--- src/rtl/alu_sequencer_pkg.sv ---
// Shared types for the ALU sequencer: opcodes, ALU control word, FSM states.
package alu_pkg;

  localparam int unsigned N      = 16;
  localparam int unsigned CNT_W  = 8;
  localparam int unsigned CTRL_W = 6;
  localparam int unsigned OP_W   = 4;

  typedef enum logic [OP_W-1:0] {
    OP_ADD    = 4'd0,
    OP_ADDINC = 4'd1,
    OP_OR     = 4'd2,
    OP_AND    = 4'd3,
    OP_XOR    = 4'd4,
    OP_NEGA   = 4'd5,
    OP_MULR   = 4'd6,
    OP_NOP    = 4'd7
  } op_e;

  typedef struct packed {
    logic f1;
    logic f0;
    logic ena;
    logic enb;
    logic inva;
    logic inc;
  } alu_ctrl_t;

  localparam alu_ctrl_t CTRL_ADD    = alu_ctrl_t'(6'b001100);
  localparam alu_ctrl_t CTRL_ADDINC = alu_ctrl_t'(6'b001101);
  localparam alu_ctrl_t CTRL_OR     = alu_ctrl_t'(6'b011100);
  localparam alu_ctrl_t CTRL_AND    = alu_ctrl_t'(6'b111100);
  localparam alu_ctrl_t CTRL_XOR    = alu_ctrl_t'(6'b101100);
  localparam alu_ctrl_t CTRL_NEGA   = alu_ctrl_t'(6'b001111);
  localparam alu_ctrl_t CTRL_NOP    = alu_ctrl_t'(6'b000000);

  typedef enum logic [1:0] {
    ST_IDLE = 2'd0,
    ST_EXEC = 2'd1,
    ST_DONE = 2'd2
  } state_e;

endpackage

--- src/rtl/alu_sequencer_if.sv ---
// Op request, ALU drive/return and result handshake bundle for the sequencer.
interface alu_sequencer_if #(
  parameter int unsigned N     = 16,
  parameter int unsigned CNT_W = 8
);
  logic             op_valid;
  logic             op_ready;
  logic [3:0]       op_code;
  logic [N-1:0]     op_a;
  logic [N-1:0]     op_b;
  logic [CNT_W-1:0] op_count;
  logic [N-1:0]     alu_a;
  logic [N-1:0]     alu_b;
  logic [5:0]       alu_ctrl;
  logic [N-1:0]     alu_func;
  logic             alu_ovf;
  logic             res_valid;
  logic             res_ready;
  logic [N-1:0]     res_data;
  logic             res_ovf;
  logic             res_err;

  modport slave (
    input  op_valid, op_code, op_a, op_b, op_count, alu_func, alu_ovf, res_ready,
    output op_ready, alu_a, alu_b, alu_ctrl, res_valid, res_data, res_ovf, res_err
  );

  modport master (
    output op_valid, op_code, op_a, op_b, op_count, alu_func, alu_ovf, res_ready,
    input  op_ready, alu_a, alu_b, alu_ctrl, res_valid, res_data, res_ovf, res_err
  );
endinterface

--- src/rtl/alu_op_decoder.sv ---
// Opcode to ALU control word decode; shared with the microcode path.
module alu_op_decoder
  import alu_pkg::*;
(
  input  op_e       i_op,
  output alu_ctrl_t o_ctrl_c,
  output logic      o_illegal_c
);

  always_comb begin
    o_ctrl_c    = CTRL_NOP;
    o_illegal_c = 1'b0;
    case (i_op)
      OP_ADD, OP_MULR: o_ctrl_c = CTRL_ADD;
      OP_ADDINC:       o_ctrl_c = CTRL_ADDINC;
      OP_OR:           o_ctrl_c = CTRL_OR;
      OP_AND:          o_ctrl_c = CTRL_AND;
      OP_XOR:          o_ctrl_c = CTRL_XOR;
      OP_NEGA:         o_ctrl_c = CTRL_NEGA;
      OP_NOP:          o_ctrl_c = CTRL_NOP;
      default:         o_illegal_c = 1'b1;
    endcase
  end

endmodule

--- src/rtl/alu_sequencer.sv ---
// Sequences one ALU op (or a repeated-add MULR) per request and returns the result.
module alu_sequencer
  import alu_pkg::*;
#(
  parameter int unsigned N     = 16,
  parameter int unsigned CNT_W = 8
) (
  input  logic            clk,
  input  logic            rst,
  alu_sequencer_if.slave  bus
);

  state_e           r_state,    w_state_nxt;
  op_e              r_op,       w_op_nxt;
  logic             r_illegal,  w_illegal_nxt;
  logic [CNT_W-1:0] r_cnt,      w_cnt_nxt;
  logic [N-1:0]     r_alu_a,    w_alu_a_nxt;
  logic [N-1:0]     r_alu_b,    w_alu_b_nxt;
  alu_ctrl_t        r_alu_ctrl, w_alu_ctrl_nxt;
  logic [N-1:0]     r_res_data, w_res_data_nxt;
  logic             r_res_ovf,  w_res_ovf_nxt;
  logic             r_res_err,  w_res_err_nxt;
  logic             r_op_ready, w_op_ready_nxt;
  logic             r_res_valid, w_res_valid_nxt;

  op_e       w_in_op;
  alu_ctrl_t w_dec_ctrl;
  logic      w_dec_illegal;

  assign w_in_op = op_e'(bus.op_code);

  alu_op_decoder u_dec (
    .i_op        (w_in_op),
    .o_ctrl_c    (w_dec_ctrl),
    .o_illegal_c (w_dec_illegal)
  );

  always_ff @(posedge clk) begin
    if (rst) begin
      r_state     <= ST_IDLE;
      r_op        <= OP_NOP;
      r_illegal   <= 1'b0;
      r_cnt       <= '0;
      r_alu_a     <= '0;
      r_alu_b     <= '0;
      r_alu_ctrl  <= CTRL_NOP;
      r_res_data  <= '0;
      r_res_ovf   <= 1'b0;
      r_res_err   <= 1'b0;
      r_op_ready  <= 1'b1;
      r_res_valid <= 1'b0;
    end else begin
      r_state     <= w_state_nxt;
      r_op        <= w_op_nxt;
      r_illegal   <= w_illegal_nxt;
      r_cnt       <= w_cnt_nxt;
      r_alu_a     <= w_alu_a_nxt;
      r_alu_b     <= w_alu_b_nxt;
      r_alu_ctrl  <= w_alu_ctrl_nxt;
      r_res_data  <= w_res_data_nxt;
      r_res_ovf   <= w_res_ovf_nxt;
      r_res_err   <= w_res_err_nxt;
      r_op_ready  <= w_op_ready_nxt;
      r_res_valid <= w_res_valid_nxt;
    end
  end

  // Next-state and next-output logic; ALU drive is non-zero only while in EXEC.
  always_comb begin
    w_state_nxt    = r_state;
    w_op_nxt       = r_op;
    w_illegal_nxt  = r_illegal;
    w_cnt_nxt      = r_cnt;
    w_alu_a_nxt    = r_alu_a;
    w_alu_b_nxt    = r_alu_b;
    w_alu_ctrl_nxt = r_alu_ctrl;
    w_res_data_nxt = r_res_data;
    w_res_ovf_nxt  = r_res_ovf;
    w_res_err_nxt  = r_res_err;

    case (r_state)
      ST_IDLE: begin
        if (bus.op_valid) begin
          w_op_nxt       = w_in_op;
          w_illegal_nxt  = w_dec_illegal;
          w_cnt_nxt      = bus.op_count;
          w_res_data_nxt = '0;
          w_res_ovf_nxt  = 1'b0;
          w_res_err_nxt  = 1'b0;
          w_alu_ctrl_nxt = w_dec_ctrl;
          w_alu_a_nxt    = '0;
          w_alu_b_nxt    = '0;
          w_state_nxt    = ST_EXEC;
          if (w_in_op == OP_MULR) begin
            if (bus.op_count == '0) begin
              w_state_nxt    = ST_DONE;
              w_alu_ctrl_nxt = CTRL_NOP;
            end else begin
              w_alu_b_nxt = bus.op_b;
            end
          end else if (!w_dec_illegal && w_in_op != OP_NOP) begin
            w_alu_a_nxt = bus.op_a;
            w_alu_b_nxt = bus.op_b;
          end
        end
      end

      ST_EXEC: begin
        if (r_op == OP_MULR) begin
          w_res_ovf_nxt = r_res_ovf | bus.alu_ovf;
          w_cnt_nxt     = r_cnt - CNT_W'(1);
          w_alu_a_nxt   = bus.alu_func;
          if (r_cnt == CNT_W'(1)) begin
            w_res_data_nxt = bus.alu_func;
            w_state_nxt    = ST_DONE;
          end
        end else begin
          w_res_data_nxt = (r_illegal || r_op == OP_NOP) ? '0 : bus.alu_func;
          w_res_ovf_nxt  = (r_illegal || r_op == OP_NOP) ? 1'b0 : bus.alu_ovf;
          w_res_err_nxt  = r_illegal;
          w_state_nxt    = ST_DONE;
        end
        if (w_state_nxt == ST_DONE) begin
          w_alu_a_nxt    = '0;
          w_alu_b_nxt    = '0;
          w_alu_ctrl_nxt = CTRL_NOP;
        end
      end

      ST_DONE: begin
        if (bus.res_ready) w_state_nxt = ST_IDLE;
      end

      default: w_state_nxt = ST_IDLE;
    endcase

    w_op_ready_nxt  = (w_state_nxt == ST_IDLE);
    w_res_valid_nxt = (w_state_nxt == ST_DONE);
  end

  assign bus.op_ready  = r_op_ready;
  assign bus.alu_a     = r_alu_a;
  assign bus.alu_b     = r_alu_b;
  assign bus.alu_ctrl  = r_alu_ctrl;
  assign bus.res_valid = r_res_valid;
  assign bus.res_data  = r_res_data;
  assign bus.res_ovf   = r_res_ovf;
  assign bus.res_err   = r_res_err;

endmodule

--- src/flat_wrapper.sv ---
// flat-port wrapper written by rule: the top's interface ports become plain ports
module alu_sequencer_flat import alu_pkg::*;
#(
  parameter int unsigned N     = 16,
  parameter int unsigned CNT_W = 8
)
  (clk, rst, bus_op_valid, bus_op_code, bus_op_a, bus_op_b, bus_op_count, bus_alu_func, bus_alu_ovf, bus_res_ready, bus_op_ready, bus_alu_a, bus_alu_b, bus_alu_ctrl, bus_res_valid, bus_res_data, bus_res_ovf, bus_res_err);
  alu_sequencer_if #(.N(N), .CNT_W(CNT_W)) bus_i ();
  input  logic clk;
  input  logic rst;
  input wire logic [$bits(bus_i.op_valid)-1:0] bus_op_valid;
  input wire logic [$bits(bus_i.op_code)-1:0] bus_op_code;
  input wire logic [$bits(bus_i.op_a)-1:0] bus_op_a;
  input wire logic [$bits(bus_i.op_b)-1:0] bus_op_b;
  input wire logic [$bits(bus_i.op_count)-1:0] bus_op_count;
  input wire logic [$bits(bus_i.alu_func)-1:0] bus_alu_func;
  input wire logic [$bits(bus_i.alu_ovf)-1:0] bus_alu_ovf;
  input wire logic [$bits(bus_i.res_ready)-1:0] bus_res_ready;
  output wire logic [$bits(bus_i.op_ready)-1:0] bus_op_ready;
  output wire logic [$bits(bus_i.alu_a)-1:0] bus_alu_a;
  output wire logic [$bits(bus_i.alu_b)-1:0] bus_alu_b;
  output wire logic [$bits(bus_i.alu_ctrl)-1:0] bus_alu_ctrl;
  output wire logic [$bits(bus_i.res_valid)-1:0] bus_res_valid;
  output wire logic [$bits(bus_i.res_data)-1:0] bus_res_data;
  output wire logic [$bits(bus_i.res_ovf)-1:0] bus_res_ovf;
  output wire logic [$bits(bus_i.res_err)-1:0] bus_res_err;
  assign bus_i.op_valid = bus_op_valid;
  assign bus_i.op_code = bus_op_code;
  assign bus_i.op_a = bus_op_a;
  assign bus_i.op_b = bus_op_b;
  assign bus_i.op_count = bus_op_count;
  assign bus_i.alu_func = bus_alu_func;
  assign bus_i.alu_ovf = bus_alu_ovf;
  assign bus_i.res_ready = bus_res_ready;
  assign bus_op_ready = bus_i.op_ready;
  assign bus_alu_a = bus_i.alu_a;
  assign bus_alu_b = bus_i.alu_b;
  assign bus_alu_ctrl = bus_i.alu_ctrl;
  assign bus_res_valid = bus_i.res_valid;
  assign bus_res_data = bus_i.res_data;
  assign bus_res_ovf = bus_i.res_ovf;
  assign bus_res_err = bus_i.res_err;
  alu_sequencer #(.N(N), .CNT_W(CNT_W)) u_core (.clk(clk), .rst(rst), .bus(bus_i));
endmodule
--- config.mk ---
export PLATFORM = ihp-sg13g2
export DESIGN_NAME = alu_sequencer_flat
export DESIGN_NICKNAME = d
export VERILOG_FILES = /design/src/rtl/alu_sequencer_pkg.sv /design/src/rtl/alu_sequencer_if.sv /design/src/rtl/alu_op_decoder.sv /design/src/rtl/alu_sequencer.sv /design/src/flat_wrapper.sv
export SDC_FILE = /design/constraint.sdc
export NUM_CORES = 1
export LEC_CHECK = 0
export ABC_AREA = 1
export BUFFER_PORTS_ARGS = -buffer_cell sg13g2_buf_2
export CAP_MARGIN = 5
export CORE_MARGIN = 20
export CORE_UTILIZATION = 29
export DETAILED_ROUTE_END_ITERATION = 10
export SLEW_MARGIN = 15
export SYNTH_ARGS = -nofsm -noshare
export SYNTH_HDL_FRONTEND = slang
export SYNTH_SLANG_ARGS = --single-unit
--- constraint.sdc ---
create_clock -name clk -period 1.49 [get_ports clk]
set_input_delay 0.298 -clock clk [delete_from_list [all_inputs] [get_ports clk]]
set_output_delay 0.298 -clock clk [all_outputs]
set_load 0.01 [all_outputs]
--- ihp-sg13g2_excerpts/config.mk ---
# From ihp-sg13g2/config.mk (excerpt)
# The design's config.mk overrides what is set with ?=.
export DONT_USE_CELLS += \
sg13g2_lgcp_1 \
sg13g2_sighold \
sg13g2_slgcp_1 \
sg13g2_dfrbp_2
export IO_PLACER_V ?= Metal2
export IO_PLACER_H ?= Metal3
export MIN_ROUTING_LAYER    ?= Metal2
export MAX_ROUTING_LAYER    ?= Metal5
--- ihp-sg13g2_excerpts/tech.lef ---
# From ihp-sg13g2/lef/sg13g2_tech.lef (excerpt)
LAYER Metal2
  TYPE ROUTING ;
  DIRECTION VERTICAL ;
  PITCH 0.48 ;
  WIDTH 0.20 ;
END Metal2
LAYER Metal3
  TYPE ROUTING ;
  DIRECTION HORIZONTAL ;
  PITCH 0.42 ;
  WIDTH 0.20 ;
END Metal3
LAYER Metal4
  TYPE ROUTING ;
  DIRECTION VERTICAL ;
  PITCH 0.48 ;
  WIDTH 0.20 ;
END Metal4
LAYER Metal5
  TYPE ROUTING ;
  DIRECTION HORIZONTAL ;
  PITCH 0.42 ;
  WIDTH 0.20 ;
END Metal5
# From ihp-sg13g2/lef/sg13g2_stdcell.lef (excerpt)
SITE CoreSite
  CLASS CORE ;
  SIZE 0.48 BY 3.78 ;
END CoreSite
--- ihp-sg13g2_excerpts/setRC.tcl ---
# From ihp-sg13g2/setRC.tcl (excerpt)
# kohm/um and pF/um, for estimates until the routed wires are extracted.
set_layer_rc -layer Metal2 -resistance 2.53519E-03 -capacitance 1.69121E-04
set_layer_rc -layer Metal3 -resistance 1.54329E-03 -capacitance 1.82832E-04
set_layer_rc -layer Metal4 -resistance 6.31424E-04 -capacitance 1.66454E-04
set_layer_rc -layer Metal5 -resistance 6.84051E-04 -capacitance 8.57431E-05
set_wire_rc -signal -resistance 2.07259E-03 -capacitance 1.73072E-04
set_wire_rc -clock -resistance 2.48603E-03 -capacitance 1.44812E-04
--- ihp-sg13g2_excerpts/cells.lib ---
/* An excerpt, not the whole library; the values are those that the flow read. It holds, for a
   selection of cell families, the type with the most instances after synthesis (run 1). It also
   covers part of the worst setup path after synthesis (run 1). Delay tables are given for some arcs
   of that path, cut to the rows and columns near its slews and loads. The other tables are samples,
   cut to their first index points. Everything else is left out. */
/* ihp-sg13g2/lib/sg13g2_stdcell_typ_1p20V_25C.lib */
library (sg13g2_stdcell_typ_1p20V_25C) {
  delay_model : table_lookup;
  capacitive_load_unit (1,pf);
  leakage_power_unit : "1pW";
  time_unit : "1ns";
  voltage_unit : "1V";
  input_threshold_pct_fall : 50;
  input_threshold_pct_rise : 50;
  nom_temperature : 25;
  nom_voltage : 1.2;
  output_threshold_pct_fall : 50;
  output_threshold_pct_rise : 50;
  slew_lower_threshold_pct_fall : 20;
  slew_lower_threshold_pct_rise : 20;
  slew_upper_threshold_pct_fall : 80;
  slew_upper_threshold_pct_rise : 80;
  operating_conditions (sg13g2_stdcell_typ_1p20V_25C) {
    process : 1;
    temperature : 25;
    voltage : 1.2;
  }
  lu_table_template (TIMING_DELAY_7x7ds1) {
    variable_1 : input_net_transition;
    variable_2 : total_output_net_capacitance;
  }
  power_lut_template (passive_POWER_7x1ds1) {
    variable_1 : input_transition_time;
  }
  cell (sg13g2_a21oi_1) {
    area : 9.072;
    cell_leakage_power : 114.477;
    pin (Y) {
      direction : "output";
      function : "!((A1*A2)+B1)";
      max_capacitance : 0.3;
      timing () {
        related_pin : "A1";
        timing_sense : negative_unate;
        timing_type : combinational;
        cell_rise (TIMING_DELAY_7x7ds1) {
          index_1 ("0.0186, 0.0966");
          index_2 ("0.001, 0.0234");
          values ( \
            "0.0469102, 0.178703", \
            "0.0726478, 0.211162" \
          );
        }
      }
    }
    pin (A1) {
      direction : "input";
      capacitance : 0.00301392;
    }
    pin (A2) {
      direction : "input";
      capacitance : 0.00304949;
    }
    pin (B1) {
      direction : "input";
      capacitance : 0.00287829;
    }
  }
  cell (sg13g2_buf_1) {
    area : 7.2576;
    pin (X) {
      direction : "output";
      function : "A";
      max_capacitance : 0.3;
      timing () {
        related_pin : "A";
        timing_sense : positive_unate;
        timing_type : combinational;
        cell_rise (TIMING_DELAY_7x7ds1) {
          index_1 ("0.0186, 0.0966, 0.174");
          index_2 ("0.0234, 0.039");
          values ( \
            "0.115315, 0.158891", \
            "0.149228, 0.192875", \
            "0.170779, 0.214343" \
          );
        }
      }
    }
    pin (A) {
      direction : "input";
      capacitance : 0.00226339;
    }
  }
  cell (sg13g2_dfrbpq_1) {
    area : 48.9888;
    cell_leakage_power : 510.516;
    pin (Q) {
      direction : "output";
      function : "IQ";
      max_capacitance : 0.3;
    }
    pin (CLK) {
      direction : "input";
      capacitance : 0.00276968;
      internal_power () {
        rise_power (passive_POWER_7x1ds1) {
          index_1 ("0.0186, 0.0966, 0.174");
          values ( \
            "0.0110468, 0.0106605, 0.0106869" \
          );
        }
      }
    }
    pin (D) {
      direction : "input";
      capacitance : 0.00141962;
    }
    pin (RESET_B) {
      direction : "input";
      capacitance : 0.00508666;
    }
    ff (IQ,IQN) {
      clear : "RESET_B'";
      clocked_on : "CLK";
      next_state : "D";
    }
  }
  cell (sg13g2_inv_1) {
    area : 5.4432;
    pin (Y) {
      direction : "output";
      function : "!(A)";
      max_capacitance : 0.3;
      timing () {
        related_pin : "A";
        timing_sense : negative_unate;
        timing_type : combinational;
        cell_rise (TIMING_DELAY_7x7ds1) {
          index_1 ("0.0186, 0.0966");
          index_2 ("0.001, 0.0234, 0.039");
          values ( \
            "0.0205647, 0.0848969, 0.128137", \
            "0.0398334, 0.127379, 0.172342" \
          );
        }
      }
    }
    pin (A) {
      direction : "input";
      capacitance : 0.00286745;
    }
  }
  cell (sg13g2_nand2_1) {
    area : 7.2576;
    cell_leakage_power : 81.2456;
    pin (Y) {
      direction : "output";
      function : "!(A*B)";
      max_capacitance : 0.3;
    }
    pin (A) {
      direction : "input";
      capacitance : 0.00288593;
    }
    pin (B) {
      direction : "input";
      capacitance : 0.00297812;
    }
  }
  cell (sg13g2_nand3_1) {
    area : 9.072;
    pin (Y) {
      direction : "output";
      function : "!(A*B*C)";
      max_capacitance : 0.3;
      timing () {
        related_pin : "A";
        timing_sense : negative_unate;
        timing_type : combinational;
        cell_fall (TIMING_DELAY_7x7ds1) {
          index_1 ("0.0966, 0.174, 0.3294");
          index_2 ("0.001, 0.0234");
          values ( \
            "0.0694206, 0.217081", \
            "0.0856332, 0.252329", \
            "0.108146, 0.311207" \
          );
        }
      }
    }
    pin (A) {
      direction : "input";
      capacitance : 0.00287977;
    }
    pin (B) {
      direction : "input";
      capacitance : 0.00300949;
    }
    pin (C) {
      direction : "input";
      capacitance : 0.00297917;
    }
  }
  cell (sg13g2_nor3_1) {
    area : 9.072;
    pin (Y) {
      direction : "output";
      function : "!(A+B+C)";
      max_capacitance : 0.3;
      timing () {
        related_pin : "A";
        timing_sense : negative_unate;
        timing_type : combinational;
        cell_rise (TIMING_DELAY_7x7ds1) {
          index_1 ("0.0186, 0.0966");
          index_2 ("0.001, 0.0234");
          values ( \
            "0.0767666, 0.275602", \
            "0.10234, 0.302984" \
          );
        }
      }
    }
    pin (A) {
      direction : "input";
      capacitance : 0.00301098;
    }
    pin (B) {
      direction : "input";
      capacitance : 0.00302226;
    }
    pin (C) {
      direction : "input";
      capacitance : 0.00289876;
    }
  }
}
* Use of the excerpt's cells after synthesis (run 1) *
instances and area
  library cell      number  area of all instances (um^2)
  a21oi_1           81      734.8
  nand2_1           81      587.9
  dfrbpq_1          70      3429.2
  nand3_1           40      362.9
  inv_1             20      108.9
  buf_1             17      123.4
  nor3_1            5       45.4
  other types (14)  88      809.1
  total             402     6201.5

* Worst setup path after synthesis (run 1), arc by arc *
No wires, ideal clock.

start of the path
  kind = input to register
  input arrival = 0.2980 ns

arc by arc
  library cell  timing arc  edge in and out  input transition (ns)  load (pF)  arc delay (ns)  output arrival (ns)
  inv_1         A -> Y      fall -> rise     0.0000                 0.0121     0.0451          0.3431
  nand2_1       A -> Y      rise -> fall     0.0532                 0.0093     0.0780          0.4211
  nor3_1        A -> Y      fall -> rise     0.0690                 0.0031     0.1120          0.5331
  nand2_1       B -> Y      rise -> fall     0.0848                 0.0028     0.0645          0.5976
  nand2_1       A -> Y      fall -> rise     0.0362                 0.0227     0.0943          0.6919
  buf_1         A -> X      rise -> rise     0.1104                 0.0292     0.1692          0.8611
  nand3_1       A -> Y      rise -> fall     0.1273                 0.0030     0.0900          0.9511
  a21oi_1       A1 -> Y     fall -> rise     0.0686                 0.0014     0.0659          1.0170

end of the path
  arrival time = 1.0170 ns
  required time = 1.3638 ns
  setup slack = 0.3467 ns

==> metrics.txt, run 1 <==
Total Die Area=34,700 um^2; failing checks=max-fanout violations; Critical Path Sink Type=flop; RSZ-0062 raised after global routing=no; # fillers=1,287; most frequent cells after synthesis=a21oi_1, nand2_1, dfrbpq_1, nand3_1, o21ai_1; vias in the first global route=3,515; CP Data Required Time=1640 ps; Crit Path Class=reg2reg; clock period minus final worst setup slack=1340 ps; H-tree Lvls=4; largest family of logic cells by synthesized area=simple AND/OR/NAND/NOR gates; Cell Area, Placed=7880 um^2; Startpoint Class=flop; die width=186 um; vias per inst=5.25; Tap Cells=0; Reg2Reg Depth=9; crit path cell chain=inv_1 -> nor2_2 -> inv_2 -> nor2_1 -> o21ai_1 -> inv_1 -> buf_1 -> nand3_1 -> a21oi_1; highest cell delay on the worst timing path=200 ps; VDD IR max=21,700 uV; cell mode on critical path=inv_1; I/O pin count=123; share of cells above drive strength 1=22.9%; Yosys top cell by area=dfrbpq_1; DR pass1 iterations=4; ant diodes=0; pins over their fanout limit=1; Total GRT Usage=6.41%; Layout Utilization=42.7%; R2R Path End=u_core.bus.res_data[8]; largest net degree at the start of global routing=17; Final setup viols=0; post-synth cell types=21; Root Driver=buf_8; Simple-Gate Fraction of Synth Area=21.3%; Seq/Total Area, Yosys=55.3%; clock latency on the worst-skew pair=290 ps; ys flop type=dfrbpq_1; Pins Over Slew Limit=0; Area growth, synth to finish=40.4%; row cnt=37; number of stages on the worst setup path=9; GP Congestion=0.538; Max FO, Critical Path=8; Clock Sinks=70; largest cells by area after synthesis=dfrbpq_1, a21oi_1, nand2_1, nand3_1, o21ai_1; multi-input logic area=~2400 um^2; hold_buf cts=0; Setup crit end=u_core.bus.res_data[8]; Hold Vio Cnt, Final=0; worst slew pin tran=251 ps; dpl hpwl=13,400 um; leak pwr=776 nW; Die Y=186 um; core area=20,400 um^2; relative slew slack=90.0%; global route overflow=0; FF/Latch Area=approximately 3400 um^2; Non-Filler Instances=between 600 and 700; Synth top area share=~55%; Mean Syn Cell Area=15.4 um^2; Fmax=~0.74 GHz; total routed wirelength=16,200 um; Slowest-stage cell, CP=dfrbpq_1; mux cell area share after synthesis=0%; CTS tree=built; Clock Path Buffers=2; first-pass GRT wire length=24,300 um; Worst Clk Skew=4.20 ps; DR iter-0 viols=205; input/output buffers=122; CP startpoint=u_core.r_state[0]; Compound-Gate Fraction of Synth Area=17.5%; wire per inst=about 25 um; Post-Synthesis Cells=402; design area=8710 um^2; Yosys reg bits=70; CP top delay family=buffers and inverters; Reg2Reg Launch Point=u_core.r_state[0]; FF-to-FF setup slack=150 ps; mapped cell area=6200 um^2; TritonCTS buffer count=17; NumNets Final=695; Residual DRC=0; setup tns final=0 ps; Starting Density=30.4%; initial antenna violation count=0; xor and xnor area share after synthesis=0%; Hold Path Class=in2reg; Critical Path AT=about 1500 ps; Buf/Inv on CP=4; max-cap violations=0; period utilisation layout=between 90% and 100%; Clock transition at path regs=30 ps; Antenna Nets Post-Route=0; YS warnings=1; DP Cell Count=610; Vias=3,351; status=finished, violations left; PD cells=634 nW/um^2
[worst min path at each step]
stage	start	to	cells after the start
6_report	bus_op_b[9]	u_core.bus.alu_b[9]	3
5_1_grt	bus_alu_func[9]	u_core.bus.res_data[9]	3
4_1_cts	bus_alu_func[5]	u_core.bus.alu_a[5]	3
3_5_place_dp	u_core.bus.res_data[12]	u_core.bus.res_data[12]	2
3_3_place_gp	u_core.bus.res_data[7]	u_core.bus.res_data[7]	2
2_1_floorplan	u_core.r_op[1]	u_core.r_op[1]	2
[final cells by class]
cell class,instances,share of cell area (%)
tie cells,70,5.84
multi-input cells,285,27.7
repair buffers,164,16.4
flip-flops and latches,70,39.4
inverters,22,1.46
clock buffers,17,8.61
clock inverters,10,0.625
[tightest hold or removal path, cell delays in order]
cell and delay [ps]:
buf_2 60, nand3_1 40, a21oi_1 50
[power breakdown]
group | switching (mW) | total [mW] | internal, mW
Clock | 0.668 | 2.29 | 1.62
Combinational | 0.313 | 0.506 | 0.192
Sequential | 0.0439 | 2.72 | 2.68
[stage by stage]
| stage | power [mW] | worst slack (ps) | hold WS (ps) |
|---|---|---|---|
| after floorplan | 3.02 | 347 | 278 |
| after global placement | 3.24 | 172 | 291 |
| after detailed placement | 3.25 | 123 | 295 |
| after CTS | 5.55 | 57.3 | 177 |
| after global routing | 5.72 | 15.6 | 172 |
| final | 5.52 | 148 | 194 |
[sequential cells by signal, summed over array words and instances, names as in the netlist]
| signal | cells |
|---|---|
| u_core.r_op | 4 |
| u_core.bus.res_valid | 1 |
| u_core.bus.alu_b | 16 |
| u_core.bus.res_data | 16 |
| u_core.r_cnt | 8 |
| u_core.bus.op_ready | 1 |
| u_core.bus.res_err | 1 |
| u_core.r_state | 1 |
| u_core.bus.alu_ctrl | 5 |
| u_core.bus.alu_a | 16 |
| u_core.bus.res_ovf | 1 |
[kinds of logic (layout without fill, tap and decap cells)]
family / count (synthesis) / after routing
simple gates: 166 / 166
other cells: 1 / 70
compound gates: 119 / 119
buf+inv: 46 / 213
flops: 70 / 70
[cell usage in the layout (no fill, tap or decap)]
| cell | count |
|---|---|
| nor2b_1 | 3 |
| buf_16 | 16 |
| nand2_1 | 81 |
| nor2_2 | 2 |
| nor2b_2 | 1 |
| nand3b_1 | 1 |
| nor2_1 | 27 |
| nand2b_1 | 5 |
| a22oi_1 | 3 |
| inv_4 | 1 |
| nand3_1 | 40 |
| buf_8 | 2 |
| inv_2 | 1 |
| nor3_1 | 5 |
| a21oi_1 | 81 |
| dfrbpq_1 | 70 |
| tiehi | 70 |
| nor4_1 | 1 |
| inv_1 | 30 |
| buf_1 | 40 |
| buf_2 | 123 |
| o21ai_1 | 35 |
[what timing repair did]
item | in CTS | in global routing
resized for setup | 0 | 1
setup endpoints to repair | 0 | 3
setup buffers | 0 | 1
[routing by layer]
metal	vias to the layer above	part of all wire, %	GRT usage [%]	wire [um]
Metal1	1807	-	-	-
Metal2	1461	54	16.7	8760
Metal3	83	42	9.77	6850
Metal4	0	3.4	0	545
Metal5	-	0	0	0
No activity file was read; power rests on OpenSTA's default activity.
==> run 2, diff against run 1 <==
--- a/config.mk
+++ b/config.mk
@@ -10,8 +10,8 @@
 export CAP_MARGIN = 5
 export CORE_MARGIN = 20
 export CORE_UTILIZATION = 29
+export CTS_CLUSTER_DIAMETER = 150
 export DETAILED_ROUTE_END_ITERATION = 10
-export SLEW_MARGIN = 15
 export SYNTH_ARGS = -nofsm -noshare
 export SYNTH_HDL_FRONTEND = slang
 export SYNTH_SLANG_ARGS = --single-unit
==> constraint.sdc (replaced) <==
create_clock -name clk -period 1.4 [get_ports clk]
set_input_delay 0.28 -clock clk [delete_from_list [all_inputs] [get_ports clk]]
set_output_delay 0.28 -clock clk [all_outputs]
set_load 0.01 [all_outputs]
==> run 2 against run 1 <==
  * The run still ends with max-fanout violations unresolved
  * Total power grew 6.9%
  * Worst hold slack got worse by 19 ps
  * Sequential cell count unchanged
==> metrics.txt, run 2 (synthesis results as in run 1) <==
period utilisation layout=91.5% (was 90.1%); NumNets Final=698 (was 695); Vias=3,332 (was 3,351); Pins Over Slew Limit=0 (unchanged); Net Switching=1.12 mW (was 1.02 mW); Tap Cells=0 (unchanged); Critical Path Sink Type=flop (unchanged); commonest non-fill, non-tap cell in the layout=buf_2 (unchanged); post-place setup slack=39.4 ps (was 123 ps); Max FO, Critical Path=8 (unchanged); FF/Latch Area=3430 um^2 (unchanged); DR iter-0 viols=153 (was 205); TritonCTS buffer count=17 (unchanged); Reg2Reg Launch Point=u_core.r_cnt[3] (was u_core.r_state[0]); Worst Clk Skew=4.84 ps (was 4.20 ps); Total Die Area=34,700 um^2 (unchanged); worst hold path depth=3 (unchanged); clock latency on the worst-skew pair=290 ps (about the same); initial antenna violation count=0 (unchanged); vias per inst=5.20 (was 5.25); ant diodes=0 (unchanged); VDD IR max=10,900 uV (was 21,700 uV); wire per inst=25.4 um (was 25.3 um); GP Congestion=0.535 (was 0.538); cell mode on critical path=nor2_1 (was inv_1); core area=20,400 um^2 (unchanged); Clock transition at path regs=30 ps (about the same); Final setup viols=0 (unchanged); multi-input logic area=2410 um^2 (unchanged); row cnt=37 (unchanged); # fillers=1,309 (was 1,287); largest net degree at the start of global routing=17 (unchanged); Critical Path AT=1430 ps (was 1490 ps); CTS tree=built (unchanged); RSZ-0062 raised after global routing=no (unchanged); Antenna Nets Post-Route=0 (unchanged); Slowest-stage cell, CP=dfrbpq_1 (unchanged); Hold Path Origin=bus_op_b[14] (was bus_op_b[9]); highest cell delay on the worst timing path=200 ps (about the same); Fmax=0.781 GHz (was 0.745 GHz); I/O pin count=123 (unchanged); max-cap violations=0 (unchanged); Residual DRC=0 (unchanged); setup tns final=0 ps (unchanged); vias in the first global route=3,518 (was 3,515); relative slew slack=89.4% (was 90.0%); worst slew pin tran=266 ps (was 251 ps); Metal4 WL post-DR=131 um (was 545 um); pins over their fanout limit=1 (unchanged); Starting Density=30.4% (unchanged); most frequent cells in the layout=buf_2, nand2_1, a21oi_1, dfrbpq_1, tiehi (unchanged); Seq pwr share=49.1% (was 49.3%); final worst slack=119 ps (was 148 ps); Reg2Reg Depth=9 (unchanged); total routed wirelength=16,300 um (was 16,200 um); WL Metal3=6900 um (was 6850 um); PD cells=676 nW/um^2 (was 634 nW/um^2); switching share of total power=18.9% (was 18.6%); dpl hpwl=13,300 um (was 13,400 um); wire length on Metal2=9240 um (was 8760 um); Hold Vio Cnt, Final=0 (unchanged); H-tree Lvls=4 (unchanged); R2R Path End=u_core.bus.res_data[7] (was u_core.bus.res_data[8]); clock period minus final worst setup slack=1280 ps (was 1340 ps); DR pass1 iterations=4 (unchanged); Hold Path Class=in2reg (unchanged); CP Data Required Time=1550 ps (was 1640 ps); status=finished, violations left (unchanged); WHS Endpoint=u_core.bus.alu_b[14] (was u_core.bus.alu_b[9]); Die Y=186 um (unchanged); share of cells above drive strength 1=23.4% (was 22.9%); first-pass GRT wire length=24,100 um (was 24,300 um); input/output buffers=122 (unchanged); die width=186 um (unchanged); crit path cell chain=nor2_1 -> nand2_1 -> nor2_1 -> nor2_2 -> nor2b_2 -> buf_8 -> buf_1 -> nand3_1 -> a21oi_1 (was inv_1 -> nor2_2 -> inv_2 -> nor2_1 -> o21ai_1 -> inv_1 -> buf_1 -> nand3_1 -> a21oi_1); Clock Path Buffers=2 (unchanged); Comb power frac=9.2% (about the same); global route overflow=0 (unchanged); Root Driver=buf_8 (unchanged); FF-to-FF setup slack=120 ps (was 150 ps); internal cell power=4.79 mW (was 4.50 mW); Startpoint Class=flop (unchanged); Total GRT Usage=6.32% (was 6.41%); clock network power share=41.7% (was 41.5%); Area growth, synth to finish=40.8% (was 40.4%); Crit Path Class=reg2reg (unchanged); Clock Sinks=70 (unchanged); leak pwr=768 nW (was 776 nW); failing checks=max-fanout violations (unchanged)
-- run 2: worst max-delay path by stage --
stage / depth (start not counted) / end / startpoint / slack, ps
CTS: 8 / u_core.bus.alu_b[11] / u_core.r_cnt[3] / 40
detailed placement: 9 / u_core.bus.alu_b[15] / bus_op_code[3] / 40
floorplan: 8 / u_core.bus.alu_b[10] / bus_op_code[3] / 270
finish: 9 / u_core.bus.res_data[7] / u_core.r_cnt[3] / 120
global placement: 10 / u_core.bus.alu_b[8] / bus_op_count[4] / 70
global route: 9 / u_core.bus.alu_b[11] / u_core.r_cnt[3] / 4
-- run 2: area by class of cell --
cell class	instances	share of cell area (%)
clock inverters	10	0.623
tie cells	70	5.82
flip-flops and latches	70	39.3
inverters	22	1.45
clock buffers	17	8.58
multi-input cells	285	27.6
repair buffers	167	16.7
-- run 2: per-stage QoR --
stage                     area, um^2  hold WS (ps)  util, %  cells  power (mW)
final                           8730           175     42.8    641        5.91
after global routing            8730           155     42.8    641        6.11
after CTS                       8700           155     42.6    639        5.94
after detailed placement        7890           295     38.7    612        3.46
after global placement          7890           293     38.7    612        3.45
after floorplan                 6700           278        -    471        3.22
-- run 2: repair_timing --
action,4_1_cts,5_1_grt
hold buffers,0,0
resized for setup,0,3
setup endpoints to repair,0,40
setup buffers,0,2
-- run 2: per-layer routing --
| metal | part of all wire (%) | up-vias | GRT usage, % |
|---|---|---|---|
| Metal1 | - | 1808 | - |
| Metal5 | 0 | - | 0 |
| Metal3 | 42 | 30 | 9.61 |
| Metal2 | 57 | 1494 | 16.4 |
| Metal4 | 0.81 | 0 | 0 |
-- run 2: power by group through the flow --
stage	registers, mW	clock network, mW	logic, mW
after floorplan	2.93	0	0.289
after global placement	2.92	0	0.526
after detailed placement	2.92	0	0.531
after CTS	2.90	2.50	0.534
after global routing	2.91	2.59	0.611
final	2.90	2.46	0.542
-- run 2: critical path, delay by kind of cell, from the launching register on --
family | cells | cell delay (ps)
compound gates | 1 | 100
simple gates | 6 | 600
flops | 1 | 200
buf+inv | 2 | 250
